[config.mk]
export PLATFORM = asap7
export DESIGN_NAME = keypad_scan_debounce
export DESIGN_NICKNAME = d
export VERILOG_FILES = /design/src/rtl/keypad_pkg.sv /design/src/rtl/keypad_sync2.sv /design/src/rtl/keypad_scan_debounce.sv
export SDC_FILE = /design/constraint.sdc
export NUM_CORES = 1
export LEC_CHECK = 0
export BUFFER_PORTS_ARGS = -buffer_cell BUFx4_ASAP7_75t_R
export CORE_MARGIN = 1.5
export CORE_UTILIZATION = 46
export CORNER = TC
export DETAILED_ROUTE_END_ITERATION = 7
export GPL_TIMING_DRIVEN = 0
export HOLD_SLACK_MARGIN = 8.0
export PLACE_DENSITY = 0.68
export SLEW_MARGIN = 15
export SYNTH_ARGS = -nofsm -noshare
export SYNTH_HDL_FRONTEND = slang
export SYNTH_SLANG_ARGS = --single-unit
export TNS_END_PERCENT = 30
[constraint.sdc]
# times in ps, capacitances in fF
create_clock -name clk_25MHz -period 299 [get_ports clk_25MHz]
set_input_delay 59.8 -clock clk_25MHz [delete_from_list [all_inputs] [get_ports clk_25MHz]]
set_output_delay 59.8 -clock clk_25MHz [all_outputs]
set_load 1 [all_outputs]
[src/rtl/keypad_pkg.sv]
// Shared types and constants for the 4x4 keypad scanner.
package keypad_pkg;

    localparam int KP_ROWS = 4;
    localparam int KP_COLS = 4;
    localparam int KP_KEYS = KP_ROWS * KP_COLS;

    typedef enum logic [1:0] {
        S_IDLE,
        S_DRIVE,
        S_SAMPLE,
        S_EVAL
    } kp_state_t;

    // Lowest index wins when several keys appear in the same commit.
    function automatic logic [3:0] lowest_set_index(input logic [KP_KEYS-1:0] vec);
        logic [3:0] idx;
        idx = '0;
        for (int i = KP_KEYS - 1; i >= 0; i--) begin
            if (vec[i]) idx = 4'(i);
        end
        return idx;
    endfunction

endpackage

[src/rtl/keypad_sync2.sv]
// Two-flop synchroniser; resets to all-ones so idle (pulled-up) columns read as released.
module keypad_sync2 #(
    parameter int WIDTH = 4
) (
    input  logic             clk,
    input  logic             rst_n,
    input  logic [WIDTH-1:0] i_d,
    output logic [WIDTH-1:0] o_q
);

    logic [WIDTH-1:0] r_meta;
    logic [WIDTH-1:0] r_sync;

    // NOTE: sequential state uses non-blocking assignments so every flop samples pre-edge values.
    always_ff @(posedge clk or negedge rst_n) begin
        if (!rst_n) begin
            r_meta <= '1;
            r_sync <= '1;
        end else begin
            r_meta <= i_d;
            r_sync <= r_meta;
        end
    end

    assign o_q = r_sync;

endmodule

[src/rtl/keypad_scan_debounce.sv]
// Row-scans a 4x4 active-low keypad, debounces whole frames and emits press/release events.
module keypad_scan_debounce
    import keypad_pkg::*;
#(
    parameter int ROW_CYCLES      = 25000,
    parameter int DEBOUNCE_FRAMES = 5
) (
    input  logic               clk_25MHz,
    input  logic               rst_n,
    input  logic [KP_COLS-1:0] key_col,
    output logic [KP_ROWS-1:0] key_row,
    output logic [KP_KEYS-1:0] key_state,
    output logic               key_any,
    output logic [3:0]         key_code,
    output logic               key_press,
    output logic               key_release
);

    localparam int CNT_W = $clog2(ROW_CYCLES);
    localparam int DB_W  = $clog2(DEBOUNCE_FRAMES + 1);

    kp_state_t          r_state;
    kp_state_t          w_next_state;
    logic [1:0]         r_row;
    logic [1:0]         w_next_row;
    logic [CNT_W-1:0]   r_cycle_cnt;
    logic [KP_ROWS-1:0] r_key_row;
    logic [KP_ROWS-1:0] w_next_key_row;
    logic [KP_KEYS-1:0] r_frame;
    logic [KP_KEYS-1:0] r_cand;
    logic [DB_W-1:0]    r_stable;
    logic [DB_W-1:0]    w_next_stable;
    logic [KP_KEYS-1:0] r_key_state;
    logic [3:0]         r_key_code;
    logic               r_press;
    logic               r_release;
    logic [KP_COLS-1:0] w_sync_col;
    logic               w_drive_done;
    logic               w_frame_match;
    logic               w_commit;
    logic [KP_KEYS-1:0] w_new_keys;

    keypad_sync2 #(.WIDTH(KP_COLS)) u_sync (
        .clk   (clk_25MHz),
        .rst_n (rst_n),
        .i_d   (key_col),
        .o_q   (w_sync_col)
    );

    // NOTE: every always_comb output gets a default first so no path can infer a latch.
    always_comb begin
        w_next_state = r_state;
        w_next_row   = r_row;
        w_drive_done = (r_cycle_cnt == CNT_W'(ROW_CYCLES - 1));
        case (r_state)
            S_IDLE:   w_next_state = S_DRIVE;
            S_DRIVE:  if (w_drive_done) w_next_state = S_SAMPLE;
            S_SAMPLE: begin
                if (r_row == 2'd3) begin
                    w_next_state = S_EVAL;
                end else begin
                    w_next_state = S_DRIVE;
                    w_next_row   = r_row + 2'd1;
                end
            end
            S_EVAL: begin
                w_next_state = S_DRIVE;
                w_next_row   = 2'd0;
            end
            default:  w_next_state = S_IDLE;
        endcase
        // Rows are only pulled low while driving; the register keeps key_row glitch-free.
        w_next_key_row = (w_next_state == S_DRIVE) ? ~(KP_ROWS'(1) << w_next_row) : '1;
    end

    always_comb begin
        w_frame_match = (r_frame == r_cand);
        w_next_stable = '0;
        if (w_frame_match) begin
            w_next_stable = (r_stable == DB_W'(DEBOUNCE_FRAMES)) ? r_stable : r_stable + DB_W'(1);
        end
        w_commit   = (w_next_stable == DB_W'(DEBOUNCE_FRAMES)) && (r_cand != r_key_state);
        w_new_keys = r_cand & ~r_key_state;
    end

    always_ff @(posedge clk_25MHz or negedge rst_n) begin
        if (!rst_n) begin
            r_state     <= S_IDLE;
            r_row       <= 2'd0;
            r_cycle_cnt <= '0;
            r_key_row   <= '1;
            r_frame     <= '0;
            r_cand      <= '0;
            r_stable    <= '0;
            r_key_state <= '0;
            r_key_code  <= '0;
            r_press     <= 1'b0;
            r_release   <= 1'b0;
        end else begin
            r_state   <= w_next_state;
            r_row     <= w_next_row;
            r_key_row <= w_next_key_row;
            r_press   <= 1'b0;
            r_release <= 1'b0;

            if (r_state == S_DRIVE && !w_drive_done) r_cycle_cnt <= r_cycle_cnt + CNT_W'(1);
            else                                      r_cycle_cnt <= '0;

            if (r_state == S_SAMPLE) r_frame[{r_row, 2'b00} +: KP_COLS] <= ~w_sync_col;

            if (r_state == S_EVAL) begin
                if (!w_frame_match) r_cand <= r_frame;
                r_stable <= w_next_stable;
                if (w_commit) begin
                    r_key_state <= r_cand;
                    if (|w_new_keys) begin
                        r_press    <= 1'b1;
                        r_key_code <= lowest_set_index(w_new_keys);
                    end
                    if (r_cand == '0) r_release <= 1'b1;
                end
            end
        end
    end

    assign key_row     = r_key_row;
    assign key_state   = r_key_state;
    assign key_any     = |r_key_state;
    assign key_code    = r_key_code;
    assign key_press   = r_press;
    assign key_release = r_release;

endmodule

==> flow_metrics.env, run 1 <==
export IMPL_finalCritPeriodShare=1.07
export IMPL_synth_main_ff_cell="DFFASRHQNx1"
export IMPL_reg2reg_slack_ps=-21
export IMPL_clkTransAtPathRegs_ps=28
export IMPL_diodes=0
export IMPL_ys_seq_elements=88
export IMPL_die_area_um2=224
export IMPL_synth_async_reset_ratio=1.00
export IMPL_syn_cell_area_um2=65.9
export IMPL_cts_root_buf="BUFx4"
export IMPL_yosysMostFrequentCell="DFFASRHQNx1"
export IMPL_grt_max_degree=89
export IMPL_arrival_ps=368
export IMPL_finalMaxSlewViolations=0
export IMPL_dp_hpwl_um=935
export IMPL_finalSetupTns_ps=-426
export IMPL_worst_pin_slew_ps=78.6
export IMPL_numPortBuffers=32
export IMPL_max_freq_ghz=3.12
export IMPL_grt_ovfl_total=0
export IMPL_critPathMaxFanout=5
export IMPL_yosys_cell_types_count=33
export IMPL_power_density_mw_per_mm2=4930
export IMPL_avgSynthCellArea_um2=0.151
export IMPL_ctsHtreeMaxLevel=3
export IMPL_fin_util=0.618
export IMPL_grt_pass1_vias=4433
export IMPL_drt_wl_total_um=1380
export IMPL_synth_top_cell_area_share=0.506
export IMPL_pre_cts_slack_ps=-47.4
export IMPL_hold_viol=0
export IMPL_critPathKind="reg -> reg"
export IMPL_ios=33
export IMPL_die_height_um=15.0
export IMPL_area_delta_synth_final_pct=29.9
export IMPL_num_rows=43
export IMPL_cts_tree="done"
export IMPL_fin_crit_ps=320
export IMPL_clock_skew_ps=5.15
export IMPL_chipWidth_um=15.0
export IMPL_required_ps=347
export IMPL_grt_pass1_wl_um=2210
export IMPL_synth_seq_area_share=0.506
export IMPL_rr_endpoint="key_code[0]$_DFFE_PN0P_"
export IMPL_cp_start_kind="flop"
export IMPL_cp_endpoint="key_code[0]$_DFFE_PN0P_"
export IMPL_worstSetupEndpointType="flop"
export IMPL_hold_path_class="in -> reg"
export IMPL_drive_above_1_share=0.377
export IMPL_fin_ws_ps=-21.5
export IMPL_reg2reg_depth=7
export IMPL_startpoint="r_cand[10]$_DFFE_PN0P_"
export IMPL_antenna_left=0
export IMPL_slew_headroom=0.754
export IMPL_synth_largest_area_cell="DFFASRHQNx1"
export IMPL_grt_usage=0.0752
export IMPL_n_fill_cell=721
export IMPL_cap_violations=0
export IMPL_fin_area_um2=85.6
export IMPL_r2r_start="r_cand[10]$_DFFE_PN0P_"
export IMPL_start_util=0.476
export IMPL_nets=649
export IMPL_drtIter0Drc=153
export IMPL_place_area_um2=75.7
export IMPL_place_congestion=0.540
export IMPL_wl_per_cell_um=1.88
export IMPL_core_um2=139
export IMPL_insertion_delay_ps=67
export IMPL_synth_top_cells_by_count="88 x DFFASRHQNx1, 60 x INVx1, 37 x OA21x2, 33 x NAND2x1, 30 x OR3x1"
export IMPL_dr_pass1_iters=4
export IMPL_cts_max_path_buffers=2
export IMPL_status="complete, but fails checks"
export IMPL_ys_warnings_count=1
export IMPL_violations="negative setup slack"
export IMPL_setup_viol=33
export IMPL_synth_cells=437
export IMPL_cts_sinks=88
export IMPL_vias_per_cell=6.54
export IMPL_rsz0062_at_grt="yes"
export IMPL_synth_area_top_cells="DFFASRHQNx1 51%, OA21x2 5.7%, NAND2x1 4.4%, XOR2x2 4.1%, INVx1 4.0%"
export IMPL_drcViolationCount=0
export IMPL_cts_buffers=9
export IMPL_ir_drop_mv=2.63
export IMPL_vias=4797
export IMPL_cellLeakagePower_uw=0.0852
-- repair_timing --
action / CTS / global route
hold endpoints to repair: 4 / 17
endpoints found under the setup margin: 38 / 35
gates cloned: 1 / 1
hold buffers: 4 / 3
pin swaps: 9 / 17
resized for setup: 19 / 10
setup buffers: 50 / 15
-- area by class of cell --
class	count	area, µm²	area share
Sequential cell	88	33.4	0.390
Timing Repair Buffer	108	10.5	0.122
Tie cell	88	3.85	0.0450
Inverter	60	2.71	0.0317
Clock buffer	10	0.991	0.0116
Buffer	13	1.46	0.0170
Multi-Input combinational cell	275	29.7	0.347
Tap cell	86	2.51	0.0293
Clock inverter	6	0.539	0.00630
-- state kept, by name, summed over array words and instances, names as in the netlist, 4 cells and up --
signal         flops
u_sync.o_q         4
r_cand            16
key_row            4
key_code           4
r_frame           16
r_cycle_cnt       15
u_sync.r_meta      4
key_state         16
-- metal layers --
metal,part of all wire,routed length (µm),vias up,GRT usage
M4,0.072,100,26,0.0162
M2,0.37,505,2718,0.163
M5,0.016,22,0,0.0197
M3,0.54,753,242,0.166
M1,-,-,1811,-
M6,0,0,0,0
M7,0,0,-,0
-- worst min-delay path by stage --
stage                                           from                         end  slack [ps]  cells past startpoint
after floorplan                                rst_n        key_row[0]$_DFF_PN1_          33                      0
after global placement    u_sync.r_meta[2]$_DFF_PN1_     u_sync.o_q[2]$_DFF_PN1_          47                      1
after detailed placement  u_sync.r_meta[1]$_DFF_PN1_     u_sync.o_q[1]$_DFF_PN1_          47                      1
after CTS                                 key_col[0]  u_sync.r_meta[0]$_DFF_PN1_          13                      2
after global routing                      key_col[0]  u_sync.r_meta[0]$_DFF_PN1_          11                      2
final                                     key_col[3]  u_sync.r_meta[3]$_DFF_PN1_          15                      2
-- power breakdown --
group          switching (µW)  internal (µW)  leakage (µW)
clock network             128           68.4       0.00178
registers                1.25            202        0.0131
logic                    15.9           5.66        0.0703
-- layout by cell type, fill, tap and decap left out, types with 8 or more instances in the layout --
master / synthesis / routed
AND2x2: 21 / 20
AND3x1: 18 / 18
AND4x1: 12 / 12
AO21x1: 16 / 15
AOI21x1: 17 / 17
AOI22x1: 14 / 14
BUFx2: 11 / 14
BUFx3: 2 / 66
BUFx4: 0 / 40
BUFx6f: 0 / 8
DFFASRHQNx1: 88 / 88
INVx1: 60 / 54
NAND2x1: 33 / 33
OA21x2: 37 / 37
OR2x2: 9 / 9
OR3x1: 30 / 30
TIEHIx1: 1 / 88
XOR2x2: 17 / 17
-- kinds of logic (layout without fill, tap and decap cells) --
kind of cell    Yosys count  after routing  share of synthesized area
compound gates          104            104                      0.180
xor+xnor                 19             19                     0.0464
buf+inv                  73            197                     0.0546
flops                    88             88                      0.506
other cells               1             88                   0.000664
simple gates            152            152                      0.212
-- per-stage QoR --
stage	hold slack [ps]	std cells	total power (µW)
floorplan	33.1	524	218
global placement	47.3	642	227
detailed placement	47.1	642	227
CTS	13.3	713	420
global route	10.5	734	436
finish	15.2	734	422
-- critical path, cell delays in order, from the launching register on --
cell and delay, ps:
DFFASRHQNx1 77, XOR2x2 38, OR4x1 39, OR2x2 27
OR4x2 56, BUFx6f 28, OA21x2 26, AOI21x1 12
Power figures use the tool's default switching activity.
==> run 2, diff against run 1 <==
--- a/config.mk
+++ b/config.mk
@@ -6,13 +6,16 @@
 export NUM_CORES = 1
 export LEC_CHECK = 0
 export BUFFER_PORTS_ARGS = -buffer_cell BUFx4_ASAP7_75t_R
+export CELL_PAD_IN_SITES_DETAIL_PLACEMENT = 1
+export CELL_PAD_IN_SITES_GLOBAL_PLACEMENT = 1
 export CORE_MARGIN = 1.5
-export CORE_UTILIZATION = 46
+export CORE_UTILIZATION = 45
 export CORNER = TC
 export DETAILED_ROUTE_END_ITERATION = 7
 export GPL_TIMING_DRIVEN = 0
 export HOLD_SLACK_MARGIN = 8.0
-export PLACE_DENSITY = 0.68
+export PLACE_DENSITY_LB_ADDON = 0.1
+export SKIP_LAST_GASP = 1
 export SLEW_MARGIN = 15
 export SYNTH_ARGS = -nofsm -noshare
 export SYNTH_HDL_FRONTEND = slang
==> flow_metrics.env, run 2 (same netlist as run 1, synthesis figures left out) <==
export IMPL_status="complete, but fails checks"
export IMPL_violations="negative setup slack"
export IMPL_slew_headroom=0.136
export IMPL_finalSetupTns_ps=-619
export IMPL_r2r_start="r_cand[7]$_DFFE_PN0P_"
export IMPL_grt_max_degree=89
export IMPL_rsz0062_at_grt="yes"
export IMPL_required_ps=347
export IMPL_drive_above_1_share=0.390
export IMPL_ir_drop_mv=2.26
export IMPL_cts_sinks=88
export IMPL_clock_skew_ps=5.32
export IMPL_chipWidth_um=15.1
export IMPL_wl_per_cell_um=2.01
export IMPL_die_height_um=15.1
export IMPL_setup_viol=27
export IMPL_cts_root_buf="BUFx4"
export IMPL_grt_pass1_wl_um=2340
export IMPL_crit_buf_inv=2
export IMPL_ctsHtreeMaxLevel=3
export IMPL_vias_per_cell=6.56
export IMPL_core_um2=143
export IMPL_clkTransAtPathRegs_ps=29
export IMPL_drt_wl_total_um=1500
export IMPL_holdCritStartpoint="key_col[0]"
export IMPL_drtIter0Drc=74
export IMPL_vias=4888
export IMPL_hold_path_class="in -> reg"
export IMPL_hold_viol=0
export IMPL_worstSetupEndpointType="flop"
export IMPL_area_delta_synth_final_pct=31.1
export IMPL_p_sw_uw=146
export IMPL_worst_pin_slew_ps=276
export IMPL_ios=33
export IMPL_pwr_share_seq=0.450
export IMPL_crit_chain="BUFx6f > XOR2x2 > OR4x1 > OR2x2 > OR4x2 > BUFx6f > NOR2x1 > AND4x1"
export IMPL_netSwitchingFraction=0.323
export IMPL_fin_crit_ps=338
export IMPL_start_util=0.461
export IMPL_diodes=0
export IMPL_slowest_stage="DFFASRHQNx1"
export IMPL_path_delay_family="simple AND/OR/NAND/NOR gates"
export IMPL_path_common_cell="BUFx6f"
export IMPL_cap_violations=0
export IMPL_drcViolationCount=0
export IMPL_grt_usage=0.0802
export IMPL_critPathKind="reg -> reg"
export IMPL_dp_hpwl_um=1000
export IMPL_cts_tree="done"
export IMPL_final_cell_mix="88 x DFFASRHQNx1, 88 x TIEHIx1, 76 x BUFx3"
export IMPL_grt_pass1_vias=4624
export IMPL_antenna_left=0
export IMPL_place_congestion=0.546
export IMPL_holdWs_ps=14.3
export IMPL_numPortBuffers=32
export IMPL_dr_pass1_iters=2
export IMPL_die_area_um2=228
export IMPL_slowest_delay_ps=65
export IMPL_num_rows=44
export IMPL_cp_start_kind="flop"
export IMPL_nets=658
export IMPL_critPathMaxFanout=5
export IMPL_max_freq_ghz=2.96
export IMPL_p_int_uw=306
export IMPL_cts_max_path_buffers=2
export IMPL_cellLeakagePower_uw=0.0881
export IMPL_power_density_mw_per_mm2=5240
export IMPL_combPwrFrac=0.039
export IMPL_grt_ovfl_total=0
export IMPL_startpoint="r_cand[7]$_DFFE_PN0P_"
export IMPL_pwr_share_clk=0.511
export IMPL_insertion_delay_ps=67
export IMPL_finalCritPeriodShare=1.13
export IMPL_fin_ws_ps=-39.1
export IMPL_finalMaxSlewViolations=0
export IMPL_arrival_ps=386
export IMPL_cts_buffers=9
run 2: cell count changes in the layout (fill, tap and decap cells not counted), sizes merged:
cell  previous run  this run
INV             66        64
BUF            131       142
run 2: timing repair:
| action | 4_1_cts | 5_1_grt |
|---|---|---|
| hold buffers | 4 | 0 |
| setup buffers | 59 | 18 |
| resized for setup | 27 | 7 |
| hold endpoints to repair | 4 | 0 |
| pin swaps | 17 | 6 |
| endpoints found under the setup margin | 39 | 37 |
| cloned | 3 | 1 |
run 2: metrics by stage:
step           worst slack [ps]  cells  power [µW]  utilization  area, µm²
6_report                  -39.1    745         453        0.604       86.4
4_1_cts                   -35.3    726         453        0.591       84.6
2_1_floorplan             -23.9    524         218            -       69.9
5_1_grt                   -45.1    745         466        0.604       86.4
3_3_place_gp              -54.8    644         227        0.530       75.8
3_5_place_dp              -58.7    644         227        0.530       75.8
run 2: final timing paths:
| check | cells after the start | to | slack [ps] |
|---|---|---|---|
| max | 8 | key_release$_DFF_PN0_ | -39 |
| min | 2 | u_sync.r_meta[0]$_DFF_PN1_ | 14 |
| max reg2reg | 8 | key_release$_DFF_PN0_ | -39 |
| min reg2reg | 1 | u_sync.o_q[0]$_DFF_PN1_ | 46 |
| max in group asynchronous | 1 | key_row[0]$_DFF_PN1_ | 143 |
| min in group asynchronous | 1 | key_code[0]$_DFFE_PN0P_ | 15 |
run 2: metal layers:
metal / up-vias / track usage / wire length, µm
M1: 1828 / - / -
M2: 2781 / 0.162 / 522
M3: 254 / 0.186 / 849
M4: 25 / 0.0186 / 103
M5: 0 / 0.0177 / 21
M6: 0 / 0 / 0
M7: - / 0 / 0
run 2: area by class of cell:
class                      count  area, µm²
fill                        1028       56.6
sequential                    88       33.4
multi-input combinational    275       29.5
timing repair buffer         117       10.9
tie                           88       3.85
inverter                      60       2.78
tap                           88       2.57
buffer                        13       1.52
clock buffer                  12       1.50
clock inverter                 4      0.408
run 2: power by group through the flow:
stage	clock network, µW	registers (µW)	logic [µW]
floorplan	0	210	7.79
global placement	0	211	16.5
detailed placement	0	211	16.6
CTS	232	204	17.5
global route	243	204	19.5
finish	231	204	17.7
run 2: worst register-to-register path, stage by stage (launching register included):
cell	delay, ps
DFFASRHQNx1	65
BUFx6f	23
XOR2x2	25
OR4x1	45
OR2x2	29
OR4x2	58
BUFx6f	29
NOR2x1	14
AND4x1	33
==> run 3, diff against run 2 <==
--- a/config.mk
+++ b/config.mk
@@ -5,6 +5,7 @@
 export SDC_FILE = /design/constraint.sdc
 export NUM_CORES = 1
 export LEC_CHECK = 0
+export ABC_AREA = 1
 export BUFFER_PORTS_ARGS = -buffer_cell BUFx4_ASAP7_75t_R
 export CELL_PAD_IN_SITES_DETAIL_PLACEMENT = 1
 export CELL_PAD_IN_SITES_GLOBAL_PLACEMENT = 1
==> flow_metrics.env, run 3 <==
export IMPL_nets=673
export IMPL_diodes=0
export IMPL_cellLeakagePower_uw=0.0830
export IMPL_power_density_mw_per_mm2=5230
export IMPL_cts_buffers=9
export IMPL_ir_drop_mv=2.12
export IMPL_synth_largest_area_cell="DFFASRHQNx1"
export IMPL_synth_async_reset_ratio=1.00
export IMPL_finalNonFillerCells=762
export IMPL_synth_main_ff_cell="DFFASRHQNx1"
export IMPL_cts_root_buf="BUFx4"
export IMPL_cts_tree="done"
export IMPL_yosys_cell_types_count=36
export IMPL_grt_usage=0.0725
export IMPL_arrival_ps=373
export IMPL_die_area_um2=235
export IMPL_fin_ws_ps=-23.1
export IMPL_critPathKind="reg -> reg"
export IMPL_grt_ovfl_total=0
export IMPL_cp_start_kind="flop"
export IMPL_drt_wl_total_um=1350
export IMPL_hold_path_class="in -> reg"
export IMPL_synth_area_top_cells="DFFASRHQNx1 49%, NOR2x1 9.1%, AO21x1 7.3%, NAND2x1 5.5%, INVx1 4.5%"
export IMPL_syn_cell_area_um2=68.5
export IMPL_fin_crit_ps=322
export IMPL_num_rows=45
export IMPL_synth_top_cell_area_share=0.487
export IMPL_slew_headroom=0.634
export IMPL_violations="negative setup slack"
export IMPL_start_util=0.458
export IMPL_area_delta_synth_final_pct=26.0
export IMPL_place_congestion=0.524
export IMPL_die_height_um=15.3
export IMPL_wl_per_cell_um=1.77
export IMPL_drive_above_1_share=0.295
export IMPL_avgSynthCellArea_um2=0.143
export IMPL_clkTransAtPathRegs_ps=29
export IMPL_clock_skew_ps=5.12
export IMPL_synth_seq_area_share=0.487
export IMPL_critPathMaxFanout=9
export IMPL_worst_pin_slew_ps=117
export IMPL_core_um2=150
export IMPL_insertion_delay_ps=66
export IMPL_cap_violations=0
export IMPL_numPortBuffers=32
export IMPL_dp_cells=687
export IMPL_worstSetupEndpointType="flop"
export IMPL_synth_cells=478
export IMPL_ios=33
export IMPL_cts_max_path_buffers=2
export IMPL_required_ps=349
export IMPL_cts_sinks=88
export IMPL_yosysMostFrequentCell="DFFASRHQNx1"
export IMPL_setup_viol=45
export IMPL_hold_viol=0
export IMPL_dr_pass1_iters=4
export IMPL_routed_wl_m4_um=86
export IMPL_drcViolationCount=0
export IMPL_status="complete, but fails checks"
export IMPL_vias_per_cell=6.02
export IMPL_dp_hpwl_um=984
export IMPL_grt_max_degree=89
export IMPL_synth_top_cells_by_count="88 x DFFASRHQNx1, 71 x NOR2x1, 70 x INVx1, 57 x AO21x1, 43 x NAND2x1"
export IMPL_wirelength_m2_um=524
export IMPL_vias=4591
export IMPL_ctsHtreeMaxLevel=3
export IMPL_grt_pass1_wl_um=2160
export IMPL_wl_m3_um=717
export IMPL_finalSetupTns_ps=-689
export IMPL_finalCritPeriodShare=1.08
export IMPL_drtIter0Drc=128
export IMPL_max_freq_ghz=3.10
export IMPL_final_cell_mix="88 x DFFASRHQNx1, 88 x TIEHIx1, 71 x NOR2x1"
export IMPL_chipWidth_um=15.3
export IMPL_antenna_left=0
export IMPL_grt_pass1_vias=4290
export IMPL_rsz0062_at_grt="yes"
export IMPL_ys_seq_elements=88
export IMPL_finalMaxSlewViolations=0
export IMPL_ys_warnings_count=1
## run 3: path summary, 6_finish.rpt
kind	slack (ps)	endpoint	from	depth (start not counted)
worst max register to register	-23	key_state[2]$_DFFE_PN0P_	r_cand[3]$_DFFE_PN0P_	10
min in group asynchronous	19	key_state[9]$_DFFE_PN0P_	rst_n	2
worst min register to register	45	u_sync.o_q[0]$_DFF_PN1_	u_sync.r_meta[0]$_DFF_PN1_	1
worst max-delay path	-23	key_state[2]$_DFFE_PN0P_	r_cand[3]$_DFFE_PN0P_	10
max in group asynchronous	157	key_row[2]$_DFF_PN1_	rst_n	3
worst min-delay path	14	u_sync.r_meta[3]$_DFF_PN1_	key_col[3]	2
## run 3: final cells by class
cell class                 count  area, µm²
inverter                      85       4.07
clock buffer                  12       1.50
sequential                    88       33.4
tie                           88       3.85
buffer                        16       1.81
tap                           90       2.62
fill                        1101       63.3
timing repair buffer          91       8.85
clock inverter                 4      0.408
multi-input combinational    288       29.9
## run 3: what timing repair did
item                                    in CTS  in global routing
pin swaps                                   11                 14
gates resized for setup                      7                  7
setup buffers                               30                 22
hold endpoints to repair                     4                  9
cloned                                       1                  0
hold buffers                                 4                  1
endpoints found under the setup margin      41                 42
## run 3: routing by layer
metal,share of wire,vias up,GRT usage
M6,0,0,0
M5,0.016,0,0.0151
M4,0.064,26,0.0178
M1,-,1791,-
M3,0.53,192,0.159
M2,0.39,2582,0.159
M7,0,-,0
## run 3: worst max-delay path: stages (launching register included)
cell	delay, ps
DFFASRHQNx1	73
BUFx3	27
XOR2x2	25
OR4x1	40
NOR2x1	13
AND2x4	24
NAND2x2	12
NOR2x2	16
BUFx12f	22
BUFx4	30
AO21x1	21
## run 3: logic make-up after synthesis
logic type,share of synthesized area
compound gates,0.121
xor+xnor,0.0421
buf+inv,0.0840
flops,0.487
other cells,0.000638
simple gates,0.265
## run 3: where the power goes
group          leakage (µW)  internal, µW  switching (µW)  total [µW]
clock network       0.00244           102             127         229
registers            0.0131           202            1.29         204
logic                0.0675          4.20            15.4        19.7
total                0.0830           308             144         452
## run 3: per-stage QoR
stage | hold slack (ps) | instance area, µm² | power [µW] | setup slack [ps] | util
floorplan | 33.1 | 72.4 | 218 | -11.8 | -
global placement | 46.6 | 78.3 | 227 | -44.8 | 0.523
detailed placement | 47.3 | 78.3 | 227 | -42.9 | 0.523
CTS | 13.0 | 83.6 | 453 | -21.6 | 0.559
global route | 8.77 | 86.3 | 467 | -30.7 | 0.577
finish | 14.2 | 86.3 | 452 | -23.1 | 0.577
